==> src/rtl/seq_feed_ctrl.sv <==
// seq_feed_ctrl: latches a switch word on a synchronised button press, feeds it
// MSB-first to a serial detector at one bit per TICK_DIV clocks, counts the
// detector's hit pulses (saturating) and reports "any hit" on led.
module seq_feed_ctrl #(
  parameter int WIDTH    = 8,
  parameter int TICK_DIV = 4,
  parameter int CNT_W    = 4
) (
  input  logic             clk,
  input  logic             rst,        // asynchronous, active low
  input  logic             button,
  input  logic [WIDTH-1:0] switch,
  input  logic             det_hit,
  output logic             bit_out,
  output logic             bit_valid,
  output logic             busy,
  output logic             done,
  output logic [CNT_W-1:0] hit_cnt,
  output logic             led
);

  localparam int BIT_W = (WIDTH > 1) ? $clog2(WIDTH) : 1;
  localparam int DIV_W = (TICK_DIV > 1) ? $clog2(TICK_DIV) : 1;
  localparam logic [BIT_W-1:0] BIT_LAST = BIT_W'(WIDTH - 1);
  localparam logic [DIV_W-1:0] DIV_LAST = DIV_W'(TICK_DIV - 1);
  localparam logic [CNT_W-1:0] HIT_MAX  = '1;

  typedef enum logic [1:0] {
    S_IDLE  = 2'd0,
    S_SHIFT = 2'd1,
    S_DONE  = 2'd2
  } state_t;

  state_t           state_q, state_d;
  logic [2:0]       sync_q, sync_d;      // [0]=s1, [1]=s2, [2]=s3
  logic [WIDTH-1:0] shreg_q, shreg_d;
  logic [BIT_W-1:0] bitcnt_q, bitcnt_d;
  logic [DIV_W-1:0] divcnt_q, divcnt_d;
  logic             bit_out_q, bit_out_d;
  logic             bit_valid_q, bit_valid_d;
  logic             busy_q, busy_d;
  logic             done_q, done_d;
  logic [CNT_W-1:0] hit_cnt_q, hit_cnt_d;
  logic             led_q, led_d;

  logic rise;
  logic tick;

  assign rise = sync_q[1] & ~sync_q[2];
  assign tick = (divcnt_q == DIV_LAST);

  // Next-state and next-output computation for the whole controller.
  always_comb begin
    state_d     = state_q;
    sync_d      = {sync_q[1:0], button};
    shreg_d     = shreg_q;
    bitcnt_d    = bitcnt_q;
    divcnt_d    = divcnt_q;
    bit_out_d   = bit_out_q;          // holds last sent bit between strobes
    bit_valid_d = 1'b0;
    busy_d      = busy_q;
    done_d      = 1'b0;
    hit_cnt_d   = hit_cnt_q;
    led_d       = led_q;

    // Hits are accepted through DONE so a detector with one cycle of latency
    // still gets its verdict on the last bit counted.
    if ((state_q != S_IDLE) && det_hit && (hit_cnt_q != HIT_MAX)) begin
      hit_cnt_d = hit_cnt_q + 1'b1;
    end

    case (state_q)
      S_IDLE: begin
        if (rise) begin
          state_d   = S_SHIFT;
          shreg_d   = switch;
          bitcnt_d  = '0;
          divcnt_d  = '0;
          hit_cnt_d = '0;
          led_d     = 1'b0;
          busy_d    = 1'b1;
        end
      end
      S_SHIFT: begin
        if (tick) begin
          divcnt_d    = '0;
          bit_out_d   = shreg_q[WIDTH-1];
          bit_valid_d = 1'b1;
          shreg_d     = shreg_q << 1;
          bitcnt_d    = bitcnt_q + 1'b1;
          if (bitcnt_q == BIT_LAST) begin
            state_d = S_DONE;
            busy_d  = 1'b0;
            done_d  = 1'b1;
          end
        end else begin
          divcnt_d = divcnt_q + 1'b1;
        end
      end
      S_DONE: begin
        led_d   = (hit_cnt_q != '0) | det_hit;
        state_d = S_IDLE;
      end
      default: begin
        state_d = S_IDLE;
        busy_d  = 1'b0;
      end
    endcase
  end

  // State and registered outputs; reset aborts any word in flight.
  always_ff @(posedge clk or negedge rst) begin
    if (!rst) begin
      state_q     <= S_IDLE;
      sync_q      <= '0;
      shreg_q     <= '0;
      bitcnt_q    <= '0;
      divcnt_q    <= '0;
      bit_out_q   <= 1'b0;
      bit_valid_q <= 1'b0;
      busy_q      <= 1'b0;
      done_q      <= 1'b0;
      hit_cnt_q   <= '0;
      led_q       <= 1'b0;
    end else begin
      state_q     <= state_d;
      sync_q      <= sync_d;
      shreg_q     <= shreg_d;
      bitcnt_q    <= bitcnt_d;
      divcnt_q    <= divcnt_d;
      bit_out_q   <= bit_out_d;
      bit_valid_q <= bit_valid_d;
      busy_q      <= busy_d;
      done_q      <= done_d;
      hit_cnt_q   <= hit_cnt_d;
      led_q       <= led_d;
    end
  end

  assign bit_out   = bit_out_q;
  assign bit_valid = bit_valid_q;
  assign busy      = busy_q;
  assign done      = done_q;
  assign hit_cnt   = hit_cnt_q;
  assign led       = led_q;

endmodule

==> config.mk <==
export PLATFORM = ihp-sg13g2
export DESIGN_NAME = seq_feed_ctrl
export DESIGN_NICKNAME = d
export VERILOG_FILES = /design/src/rtl/seq_feed_ctrl.sv
export SDC_FILE = /design/constraint.sdc
export NUM_CORES = 1
export LEC_CHECK = 0
export BUFFER_PORTS_ARGS = -buffer_cell sg13g2_buf_2
export CORE_ASPECT_RATIO = 1.25
export CORE_UTILIZATION = 45
export DETAILED_ROUTE_END_ITERATION = 16
export GPL_TIMING_DRIVEN = 0
export PLACE_DENSITY = 0.68
export REMOVE_ABC_BUFFERS = 1
export SKIP_LAST_GASP = 1
export SYNTH_ARGS = -nofsm -noshare
export SYNTH_HDL_FRONTEND = slang
export SYNTH_SLANG_ARGS = --single-unit
==> constraint.sdc <==
create_clock -name clk -period 2.5 [get_ports clk]
set_clock_uncertainty 0.05 [all_clocks]
set_input_delay 0.75 -clock clk [delete_from_list [all_inputs] [get_ports clk]]
set_output_delay 0.75 -clock clk [all_outputs]
set_load 0.1 [all_outputs]
==> results by group, run 1 <==
Worst setup path
  • Nature of the critical path startpoint: register
  • Worst-path cell chain: nor2b_2 -> nand3_1 -> nand2_2 -> buf_1 -> mux2_1
  • Worst Path Max Fanout: 8
  • CP max-delay cell: nand3_1
  • CP Class: reg -> reg
  • WP data required: ~2.5 ns
  • Worst path bufs/invs: 1
  • Setup crit end kind: register
  • Crit-path max cell delay: ~0.30 ns
  • Data arrival, critical path: around 1.6 ns
  • CP delay by family, top: simple AND/OR/NAND/NOR gates

Outcome
  • Outcome: finished clean

Clock network
  • Postcts setup bufs: 0
  • # clock sinks: 27
  • Skew-Pair Late Insertion Delay: roughly 0.20 ns
  • Number of gates resized after cts: 0
  • CTS buffer count: 5
  • CTS Root Cell: buf_4
  • H-Tree Depth: 2
  • CTS tree: built
  • Hold-fix buffer count after cts: 0
  • Longest Clk Path Bufs: 2
  • Clk slew on worst S/H paths: roughly 0.05 ns

Layout
  • Cell Count, Final, Fillers Out: between 100 and 150
  • Share of layout cells above drive strength 1: 0.209
  • Final layout net count: between 100 and 150
  • Area Growth Syn to Fin: 11.1%
  • Ant. Diodes: 0

Routing
  • DR pass1 iterations: 4
  • WL/cell: approximately 24 um
  • Final wirelength: approximately 3.2 mm
  • DRT iter0 DRCs: 39
  • ANT nets after route: 0
  • Vias: approximately 850
  • DRC: 0
  • Drt via density: 6.35

STA
  • Max-slew violation count: 0
  • Fin crit share: 0.619
  • Final Hold Fails: 0
  • Slew margin rel.: 0.896
  • RSZ-0062 raised after global routing: false
  • Setup-failing EPs final: 0
  • Max-fanout violation count: 0
  • Fmax: 646 MHz
  • Total negative slack: 0 ns
  • Worst Tran Pin Value: ~0.26 ns
  • Minimum clock period: ~1.5 ns

Power and ir drop
  • Peak supply drop: 2.93 mV
  • Power per cell area: approximately 700 nW/um^2
  • P_leak: around 150 nW

GRT
  • Grt ovf: 0
  • Largest net degree at the start of global routing: 9
  • Initial antenna violation count: 0
  • First-pass GRT wire length: roughly 5.4 mm
  • Vias in the first global route: 873
  • Gr usage total: 0.0468

Place
  • Port bufs: 20
  • Routability cong.: about 0.46
  • HPWL Detailed: between 2 and 2.5 mm
  • Post-Place Cells: about 130

Floorplan
  • IO Pins: 21
  • Die height: 113 um
  • Initial Utilization: 0.466
  • Core ar.: ~4700 sq um
  • Tapcells: 0
  • Die Area: approximately 11000 sq um
  • Die Wd: a little under 100 um
  • Std-Cell Rows: 20

Min path
  • Tightest Hold Check Type: reg -> reg

Synthesis
  • Synth top area share: 0.607
  • Yosys warnings: 1
  • Syn Area/Cell: 20.6 sq um
  • Sequential share of the synthesized area: 0.607
  • Largest cells by area after synthesis: dfrbpq_1, mux2_1, a21oi_1
  • Synth Register Bits: 27
  • Synthesized instance count: between 100 and 150
  • Post-synth cell types: 24
  • Area leader, netlist: dfrbpq_1
  • Netlist Area Pre-Place: 2180 sq um

Flow run
  • Max-Cap Viols: 0
final timing paths:
check                                start         end  slack [ns]  depth (start not counted)
min in group asynchronous              rst   sync_q[2]        0.84                          2
worst max-delay path            state_q[0]  shreg_q[2]        0.95                          5
worst min-delay path             sync_q[0]   sync_q[1]        0.15                          0
worst min register to register   sync_q[0]   sync_q[1]        0.15                          0
worst max register to register  state_q[0]  shreg_q[2]        0.95                          5
max in group asynchronous              rst  hit_cnt[2]        1.19                          3
through the flow:
stage	setup WS [ns]	power [W]	instance area [sq um]	hold WS [ns]	utilization
after floorplan	1.22	0.00140	2120	0.134	-
after global placement	1.09	0.00151	2310	0.134	0.493
after detailed placement	0.945	0.00155	2340	0.134	0.500
after CTS	0.942	0.00170	2420	0.147	0.517
after global routing	0.816	0.00179	2420	0.151	0.517
final	0.951	0.00169	2420	0.147	0.517
report_power, final:
| part | switching (W) | total (W) | internal, W |
|---|---|---|---|
| logic | 0.000394 | 0.000625 | 0.000231 |
| registers | 0.0000881 | 0.000909 | 0.000821 |
| clock network | 0.0000856 | 0.000161 | 0.0000751 |
layer usage:
| layer | routed length, um | track usage | part of all wire |
|---|---|---|---|
| Metal5 | 34 | 0 | 0.011 |
| Metal4 | 50 | 0.000918 | 0.016 |
| Metal3 | 1390 | 0.0697 | 0.43 |
| Metal2 | 1750 | 0.124 | 0.54 |
logic make-up (layout without fill, tap and decap cells):
| group | Yosys count | count (layout) | synth area share |
|---|---|---|---|
| and+or+nand+nor | 30 | 30 | 0.121 |
| DFF | 27 | 27 | 0.607 |
| muxes | 15 | 15 | 0.125 |
| buffers and inverters | 11 | 39 | 0.0458 |
| AOI/OAI and AO/OA | 23 | 23 | 0.102 |
state kept, by name, summed over array words and instances, names as in the netlist:
name       flops
bitcnt_q       3
busy           1
state_q        2
led            1
bit_out        1
done           1
sync_q         3
bit_valid      1
divcnt_q       2
shreg_q        8
hit_cnt        4
final cells by class:
type	count	area [sq um]
multi-input combinational	68	757
clock inverter	1	5.44
timing repair buffer	25	218
clock buffer	5	72.6
inverter	8	45.4
fill	279	2260
sequential	27	1320
cell usage after synthesis, drive strengths merged:
library cell and instances:
a22oi 2, nor2b 2, nor3 1, nand2 7
buf 3, mux2 15, a21oi 10, dfrbpq 27
and4 1, or2 2, nand2b 1, and2 1
inv 8, nor4 1, a221oi 1, o21ai 9
nand3 5, and3 1, a21o 1, nor2 8
layout by cell type (no fill, tap or decap), types with 5 or more instances in the layout:
cell and n:
nand2_1 6, inv_1 8, o21ai_1 9, dfrbpq_1 27
nor2_1 8, buf_2 20, a21oi_1 10, mux2_1 15
buf_4 5, buf_1 5, nand3_1 5
worst reg2reg max path: cells and delay by family (launching register included):
family / cells / stage delay [ns]
AND/OR/NAND/NOR: 3 / 0.69
flip-flops: 1 / 0.26
buffers and inverters: 1 / 0.23
multiplexers: 1 / 0.21
(Power assumes the default switching activity.)
==> run 2, diff against run 1 <==
--- a/config.mk
+++ b/config.mk
@@ -5,6 +5,7 @@
 export SDC_FILE = /design/constraint.sdc
 export NUM_CORES = 1
 export LEC_CHECK = 0
+export ABC_AREA = 1
 export BUFFER_PORTS_ARGS = -buffer_cell sg13g2_buf_2
 export CORE_ASPECT_RATIO = 1.25
 export CORE_UTILIZATION = 45
==> constraint.sdc (replaced) <==
create_clock -name clk -period 1.6 [get_ports clk]
set_clock_uncertainty 0.05 [all_clocks]
set_input_delay 0.48 -clock clk [delete_from_list [all_inputs] [get_ports clk]]
set_output_delay 0.48 -clock clk [all_outputs]
set_load 0.1 [all_outputs]
==> run 2 against run 1 <==
Via count increased by 8.0%. Global-route usage is 0.099 points higher. First-iteration DRC count rose by 36%. Critical path type unchanged. Largest cell class unchanged. Largest power group unchanged.
==> results by group, run 2 <==
Outcome
  • Outcome: finished clean

Worst setup path
  • Worst R2R Start: state_q[0]
  • Setup crit end kind: register
  • Worst R2R End: bitcnt_q[1]
  • Data arrival, critical path: 1.35 ns (-0.23 ns)
  • Nature of the critical path startpoint: register
  • WP data required: 1.63 ns (-0.90 ns)
  • R2R depth: 11 (+6)
  • Reg2Reg Setup Slack: 0.28 ns (-0.67 ns)
  • Worst Path Max Fanout: 8 (unchanged)
  • CP Class: reg -> reg
  • Worst Setup SP: state_q[0]

Synthesis
  • Yosys warnings: 1 (unchanged)
  • Largest cells by area after synthesis: dfrbpq_1, nand2_1, o21ai_1
  • Netlist Area Pre-Place: 2170 sq um (-0.50%)
  • Syn Area/Cell: 17.1 sq um (-17%)
  • Post-synth cell types: 19 (-21%)
  • Synth top area share: 0.610 (+0.00303)
  • Post-synth top cells: nand2_1, dfrbpq_1, o21ai_1
  • Top FF cell, synth: dfrbpq_1
  • Synthesized instance count: 127 (+20%)
  • Area leader, netlist: dfrbpq_1
  • Synth Register Bits: 27 (unchanged)
  • Sequential share of the synthesized area: 0.610 (+0.00303)
  • Most common cell in the netlist: nand2_1

Min path
  • WHS Endpoint: sync_q[1]
  • HP Start: sync_q[0]
  • WHS Path Cells: 0 (unchanged)
  • Tightest Hold Check Type: reg -> reg

Floorplan
  • Std-Cell Rows: 20 (unchanged)
  • IO Pins: 21 (unchanged)
  • Die height: 113 um (-0.17%)
  • Die Area: 10900 sq um (-0.33%)
  • Tapcells: 0 (unchanged)
  • Die Wd: 97.1 um (-0.16%)
  • Core ar.: 4640 sq um (-0.78%)
  • Initial Utilization: 0.467 (+0.00129)

STA
  • Setup-failing EPs final: 0 (unchanged)
  • Total negative slack: 0 ns (unchanged)
  • Worst Tran Pin Value: 0.251 ns (-0.00847 ns)
  • Fin crit share: 0.823 (+0.203)
  • RSZ-0062 raised after global routing: false
  • Max-slew violation count: 0 (unchanged)
  • Max-fanout violation count: 0 (unchanged)
  • Fmax: 760 MHz (+18%)
  • Hold_ws: 0.147 ns (+0.000648 ns)
  • Slew margin rel.: 0.900 (+0.00338)
  • Final Hold Fails: 0 (unchanged)
  • Minimum clock period: 1.32 ns (-0.232 ns)

Place
  • HPWL Detailed: 2.68 mm (+7.4%)
  • Port bufs: 20 (unchanged)
  • Routability cong.: 0.451 (-1.6%)

Power and ir drop
  • Cell Int Power: 0.00162 W (+44%)
  • Clock power frac: 0.108 (+0.013)
  • Peak supply drop: 7.11 mV (+140%)
  • Net switching power: 0.000774 W (+36%)
  • Net Sw Frac: 0.324 (-0.0114)
  • Sequential cell fraction of total power: 0.556 (+0.020)
  • P_leak: 147 nW (-2.9%)
  • Power per cell area: 969 nW/um^2 (+38%)
  • Comb pwr share: 0.336 (-0.033)

GRT
  • First-pass GRT wire length: 5.48 mm (+2.1%)
  • Grt ovf: 0 (unchanged)
  • Vias in the first global route: 913 (+4.6%)
  • Largest net degree at the start of global routing: 9 (unchanged)
  • Initial antenna violation count: 0 (unchanged)
  • Gr usage total: 0.0477 (+0.000986)

Clock network
  • CTS tree: built
  • # clock sinks: 27 (unchanged)
  • Skew-Pair Late Insertion Delay: 0.20 ns (about the same)
  • H-Tree Depth: 2 (unchanged)
  • CTS Root Cell: buf_4
  • Postcts setup bufs: 0 (unchanged)
  • Hold-fix buffer count after cts: 0 (unchanged)
  • Clk slew on worst S/H paths: 0.05 ns (about the same)
  • CTS buffer count: 5 (unchanged)
  • Number of gates resized after cts: 0 (unchanged)
  • Longest Clk Path Bufs: 2 (unchanged)

Routing
  • DR pass1 iterations: 4 (unchanged)
  • ANT nets after route: 0 (unchanged)
  • Drt via density: 5.71 (-10%)
  • DRT iter0 DRCs: 53 (+36%)
  • Vias: 919 (+8.0%)
  • WL/cell: 21.5 um (-11%)
  • DRC: 0 (unchanged)
  • Final wirelength: 3.46 mm (+7.4%)

Flow run
  • Max-Cap Viols: 0 (unchanged)

Layout
  • # fillers: 266 (-4.7%)
  • Ant. Diodes: 0 (unchanged)
  • Share of layout cells above drive strength 1: 0.199 (-0.0102)
  • Largest register FFs: 8 (unchanged)
  • Most frequent cells in the layout: nand2_1, dfrbpq_1, o21ai_1, buf_2
  • Top reg by flops: shreg_q
  • Area Growth Syn to Fin: 13.9%
  • Final layout net count: 174 (+18%)
  • Commonest non-fill, non-tap cell in the layout: nand2_1
## run 2: changes by cell type after synthesis, moves of 4 or more
| cell | previous run | this run |
|---|---|---|
| a21oi_1 | 10 | 4 |
| nor2_2 | 0 | 5 |
| mux2_1 | 15 | 1 |
| o21ai_1 | 9 | 20 |
| nand2b_1 | 1 | 7 |
| nor2b_1 | 1 | 5 |
| nand2_1 | 6 | 29 |
## run 2: cells by family after synthesis
logic type             share of synthesized area
multiplexers                             0.00837
AND/OR/NAND/NOR                            0.236
buffers and inverters                     0.0452
flip-flops                                 0.610
AO/OA/AOI/OAI                              0.100
## run 2: layout make-up
type / count / area [sq um] / share of cell area
clock buffers: 5 / 72.6 / 0.0294
clock inverters: 1 / 5.44 / 0.00220
repair buffers: 30 / 254 / 0.103
inverters: 11 / 67.1 / 0.0272
multi-input cells: 87 / 748 / 0.303
flip-flops and latches: 27 / 1320 / 0.536
## run 2: metal layers
layer	up-vias	GRT usage	wire [um]
Metal2	398	0.134	2000
Metal5	-	0	0
Metal4	0	0	43
Metal1	505	-	-
Metal3	16	0.0662	1420
## run 2: critical path, stage by stage, from the launching register on
cell      delay (ns)
dfrbpq_1        0.22
inv_4           0.04
nor2_2          0.04
buf_1           0.15
inv_2           0.06
nor2_2          0.09
nor2_2          0.06
buf_1           0.14
buf_1           0.17
nor2_2          0.08
nor2_1          0.04
nor2_1          0.05
## run 2: worst max path at each step
stage | to | cells after the start | slack, ns
after floorplan | hit_cnt[2] | 6 | 0.39
after global placement | hit_cnt[2] | 7 | 0.35
after detailed placement | hit_cnt[2] | 7 | 0.27
after CTS | bitcnt_q[1] | 11 | 0.27
after global routing | bitcnt_q[1] | 11 | 0.13
final | bitcnt_q[1] | 11 | 0.28
## run 2: power groups by stage
| stage | Sequential (W) | Clock [W] | Combinational (W) |
|---|---|---|---|
| 6_report | 0.00133 | 0.000259 | 0.000805 |
| 5_1_grt | 0.00135 | 0.000291 | 0.000876 |
| 4_1_cts | 0.00133 | 0.000267 | 0.000812 |
| 3_5_place_dp | 0.00134 | 0 | 0.000808 |
| 3_3_place_gp | 0.00133 | 0 | 0.000764 |
| 2_1_floorplan | 0.00156 | 0 | 0.000390 |
## run 2: metrics by stage
| step | util | setup slack, ns | total power [W] | instance area (sq um) | instances |
|---|---|---|---|---|---|
| final | 0.532 | 0.283 | 0.00239 | 2470 | 161 |
| after global routing | 0.532 | 0.129 | 0.00251 | 2470 | 161 |
| after CTS | 0.532 | 0.270 | 0.00241 | 2470 | 161 |
| after detailed placement | 0.515 | 0.267 | 0.00215 | 2390 | 155 |
| after global placement | 0.499 | 0.345 | 0.00210 | 2320 | 145 |
| after floorplan | - | 0.391 | 0.00195 | 2140 | 125 |
==> run 3, diff against run 2 <==
--- a/config.mk
+++ b/config.mk
@@ -11,7 +11,7 @@
 export CORE_UTILIZATION = 45
 export DETAILED_ROUTE_END_ITERATION = 16
 export GPL_TIMING_DRIVEN = 0
-export PLACE_DENSITY = 0.68
+export PLACE_DENSITY = 0.7
 export REMOVE_ABC_BUFFERS = 1
 export SKIP_LAST_GASP = 1
 export SYNTH_ARGS = -nofsm -noshare
==> constraint.sdc (replaced) <==
create_clock -name clk -period 1.1 [get_ports clk]
set_clock_uncertainty 0.05 [all_clocks]
set_input_delay 0.33 -clock clk [delete_from_list [all_inputs] [get_ports clk]]
set_output_delay 0.33 -clock clk [all_outputs]
set_load 0.1 [all_outputs]
==> run 3 against run 2 <==
Largest cell class unchanged. Final cell count increased by 3.7%. Clock power increased by 42%. Critical path depth decreased by 10. Cell area increased by 3.9%. Power grew 50%. Critical path type is now reg -> out. Worst setup slack lost 0.22 ns. Sequential share of layout area down 1.9 points. Die area unchanged. Clock-buffer cell count unchanged.
==> results by group, run 3 (synthesis gave the netlist of run 2 again) <==
Routing
  • Wire length on Metal2: 1.90 mm (-4.8%)
  • Final wirelength: 3.44 mm (-0.61%)
  • Metal3 wire length: 1.41 mm (-0.64%)
  • Drt via density: 5.74 (+0.50%)
  • Vias: 958 (+4.2%)
  • Metal4 wire len: 127 um (+200%)
  • DR pass1 iterations: 4 (unchanged)
  • DRC: 0 (unchanged)
  • DRT iter0 DRCs: 68 (+28%)
  • WL/cell: 20.6 um (-4.2%)
  • ANT nets after route: 0 (unchanged)

STA
  • Worst Tran Pin Value: 0.218 ns (-0.0334 ns)
  • Hold_ws: 0.142 ns (-0.00560 ns)
  • Slew margin rel.: 0.913 (+0.0133)
  • Max-fanout violation count: 0 (unchanged)
  • Total negative slack: 0 ns (unchanged)
  • Final Hold Fails: 0 (unchanged)
  • Fmax: 964 MHz
  • Minimum clock period: between 1 and 1.5 ns
  • Setup-failing EPs final: 0 (unchanged)
  • Max-slew violation count: 0 (unchanged)
  • Fin crit share: 0.943

Place
  • Post-Place Cells: 156 (+0.65%)
  • Port bufs: 20 (unchanged)
  • Routability cong.: 0.455 (+0.71%)
  • HPWL Detailed: 2.62 mm (-2.3%)

Clock network
  • Longest Clk Path Bufs: 2 (unchanged)
  • # clock sinks: 27 (unchanged)
  • CTS buffer count: 5 (unchanged)
  • Clk slew on worst S/H paths: 0.05 ns (about the same)
  • H-Tree Depth: 2 (unchanged)
  • Skew-Pair Late Insertion Delay: 0.20 ns (about the same)
  • CTS tree: built
  • CTS Root Cell: buf_4

GRT
  • Largest net degree at the start of global routing: 9 (unchanged)
  • First-pass GRT wire length: 5.44 mm (-0.66%)
  • Gr usage total: 0.0474 (-0.000392)
  • Vias in the first global route: 943 (+3.3%)
  • Initial antenna violation count: 0 (unchanged)
  • Grt ovf: 0 (unchanged)

Layout
  • Final Core Density: 0.552 (+0.0207)
  • # fillers: 266 (unchanged)
  • Most frequent cells in the layout: nand2_1, dfrbpq_1, buf_2
  • Largest register FFs: 8 (unchanged)
  • Final layout net count: 180 (+3.4%)
  • Share of layout cells above drive strength 1: 0.240 (+0.0408)
  • Top reg by flops: shreg_q
  • Area of the multi-input gates: 758 sq um (+1.5%)
  • Commonest non-fill, non-tap cell in the layout: nand2_1
  • Ant. Diodes: 0 (unchanged)
  • Area Growth Syn to Fin: 18.3%
  • Cell Count, Final, Fillers Out: 167 (+3.7%)
  • FF+latch area: 1320 sq um (+0.14%)

Worst setup path
  • Setup crit end kind: output pin
  • Reg2Reg Setup Slack: 0.10 ns (-0.18 ns)
  • Worst R2R Start: state_q[1]
  • CP delay by family, top: buffers and inverters
  • CP Class: reg -> out
  • Worst path bufs/invs: 1 (-4)
  • Data arrival, critical path: 0.66 ns (-0.69 ns)
  • CP max-delay cell: buf_2
  • Worst-path cell chain: buf_2
  • Nature of the critical path startpoint: register
  • Worst Path Max Fanout: 5 (-3)
  • Worst Setup SP: hit_cnt[1]
  • Crit. path cell count: 1 (-10)
  • R2R depth: 9 (-2)
  • WP data required: 0.72 ns (-0.91 ns)
  • Worst setup path end: hit_cnt[1]
  • Worst R2R End: shreg_q[1]
  • Crit-path max cell delay: 0.24 ns (+0.02 ns)

Floorplan
  • Std-Cell Rows: 20 (unchanged)
  • Die height: 113 um (unchanged)
  • Die Area: 10900 sq um (unchanged)
  • Die Wd: 97.1 um (unchanged)
  • Initial Utilization: 0.467 (unchanged)
  • IO Pins: 21 (unchanged)
  • Core ar.: 4640 sq um (unchanged)
  • Tapcells: 0 (unchanged)

Power and ir drop
  • P_leak: 141 nW (-3.9%)
  • Peak supply drop: 7.97 mV (+12%)
  • Power per cell area: 1400 nW/um^2 (+44%)
  • Total power: 0.00358 W (+50%)

Outcome
  • Outcome: finished clean

Min path
  • Tightest Hold Check Type: reg -> reg

Flow run
  • Max-Cap Viols: 0 (unchanged)
## run 3: cell types whose count changed in the layout (fill, tap and decap cells not counted)
cell	delta
buf_8	+1
dfrbpq_1	-1
nor2b_2	+1
buf_1	+1
buf_2	+1
nor3_2	+1
dfrbpq_2	+1
buf_4	+3
nor2b_1	-1
nor3_1	-1
## run 3: report_power, final
group / internal, W / switching [W]
Sequential: 0.00182 / 0.000118
Clock: 0.000171 / 0.000196
Combinational: 0.000445 / 0.000833
Total: 0.00244 / 0.00115
## run 3: final cells by class
cell class | instances | area share
clock buffer | 5 | 0.0283
multi-input combinational | 87 | 0.296
inverter | 11 | 0.0262
timing repair buffer | 36 | 0.132
sequential | 27 | 0.516
clock inverter | 1 | 0.00212
## run 3: repair_timing
action,CTS,global route
pin swaps,1,3
setup buffers,0,6
gates resized for setup,4,5
endpoints found under the setup margin,10,12
hold buffers,0,0
## run 3: how the worst min path moves through the flow
stage               startpoint         to  slack (ns)  cells past startpoint
floorplan            sync_q[0]  sync_q[1]        0.13                      0
global placement     sync_q[0]  sync_q[1]        0.13                      0
detailed placement   sync_q[0]  sync_q[1]        0.14                      0
CTS                  sync_q[0]  sync_q[1]        0.14                      0
global route            button  sync_q[0]        0.15                      1
finish               sync_q[0]  sync_q[1]        0.14                      0
## run 3: metrics by stage
stage                     cell area (sq um)  setup WS (ns)
final                                  2570         0.0622
after global routing                   2570       -0.00224
after CTS                              2480       0.000877
after detailed placement               2400         -0.196
after global placement                 2320         -0.110
after floorplan                        2140         -0.109
## run 3: layer usage
metal   share of wire  track usage  up-vias
Metal5              0            0        -
Metal4          0.037      0.00231        0
Metal3           0.41       0.0693       29
Metal2           0.55        0.126      414
Metal1              -            -      515
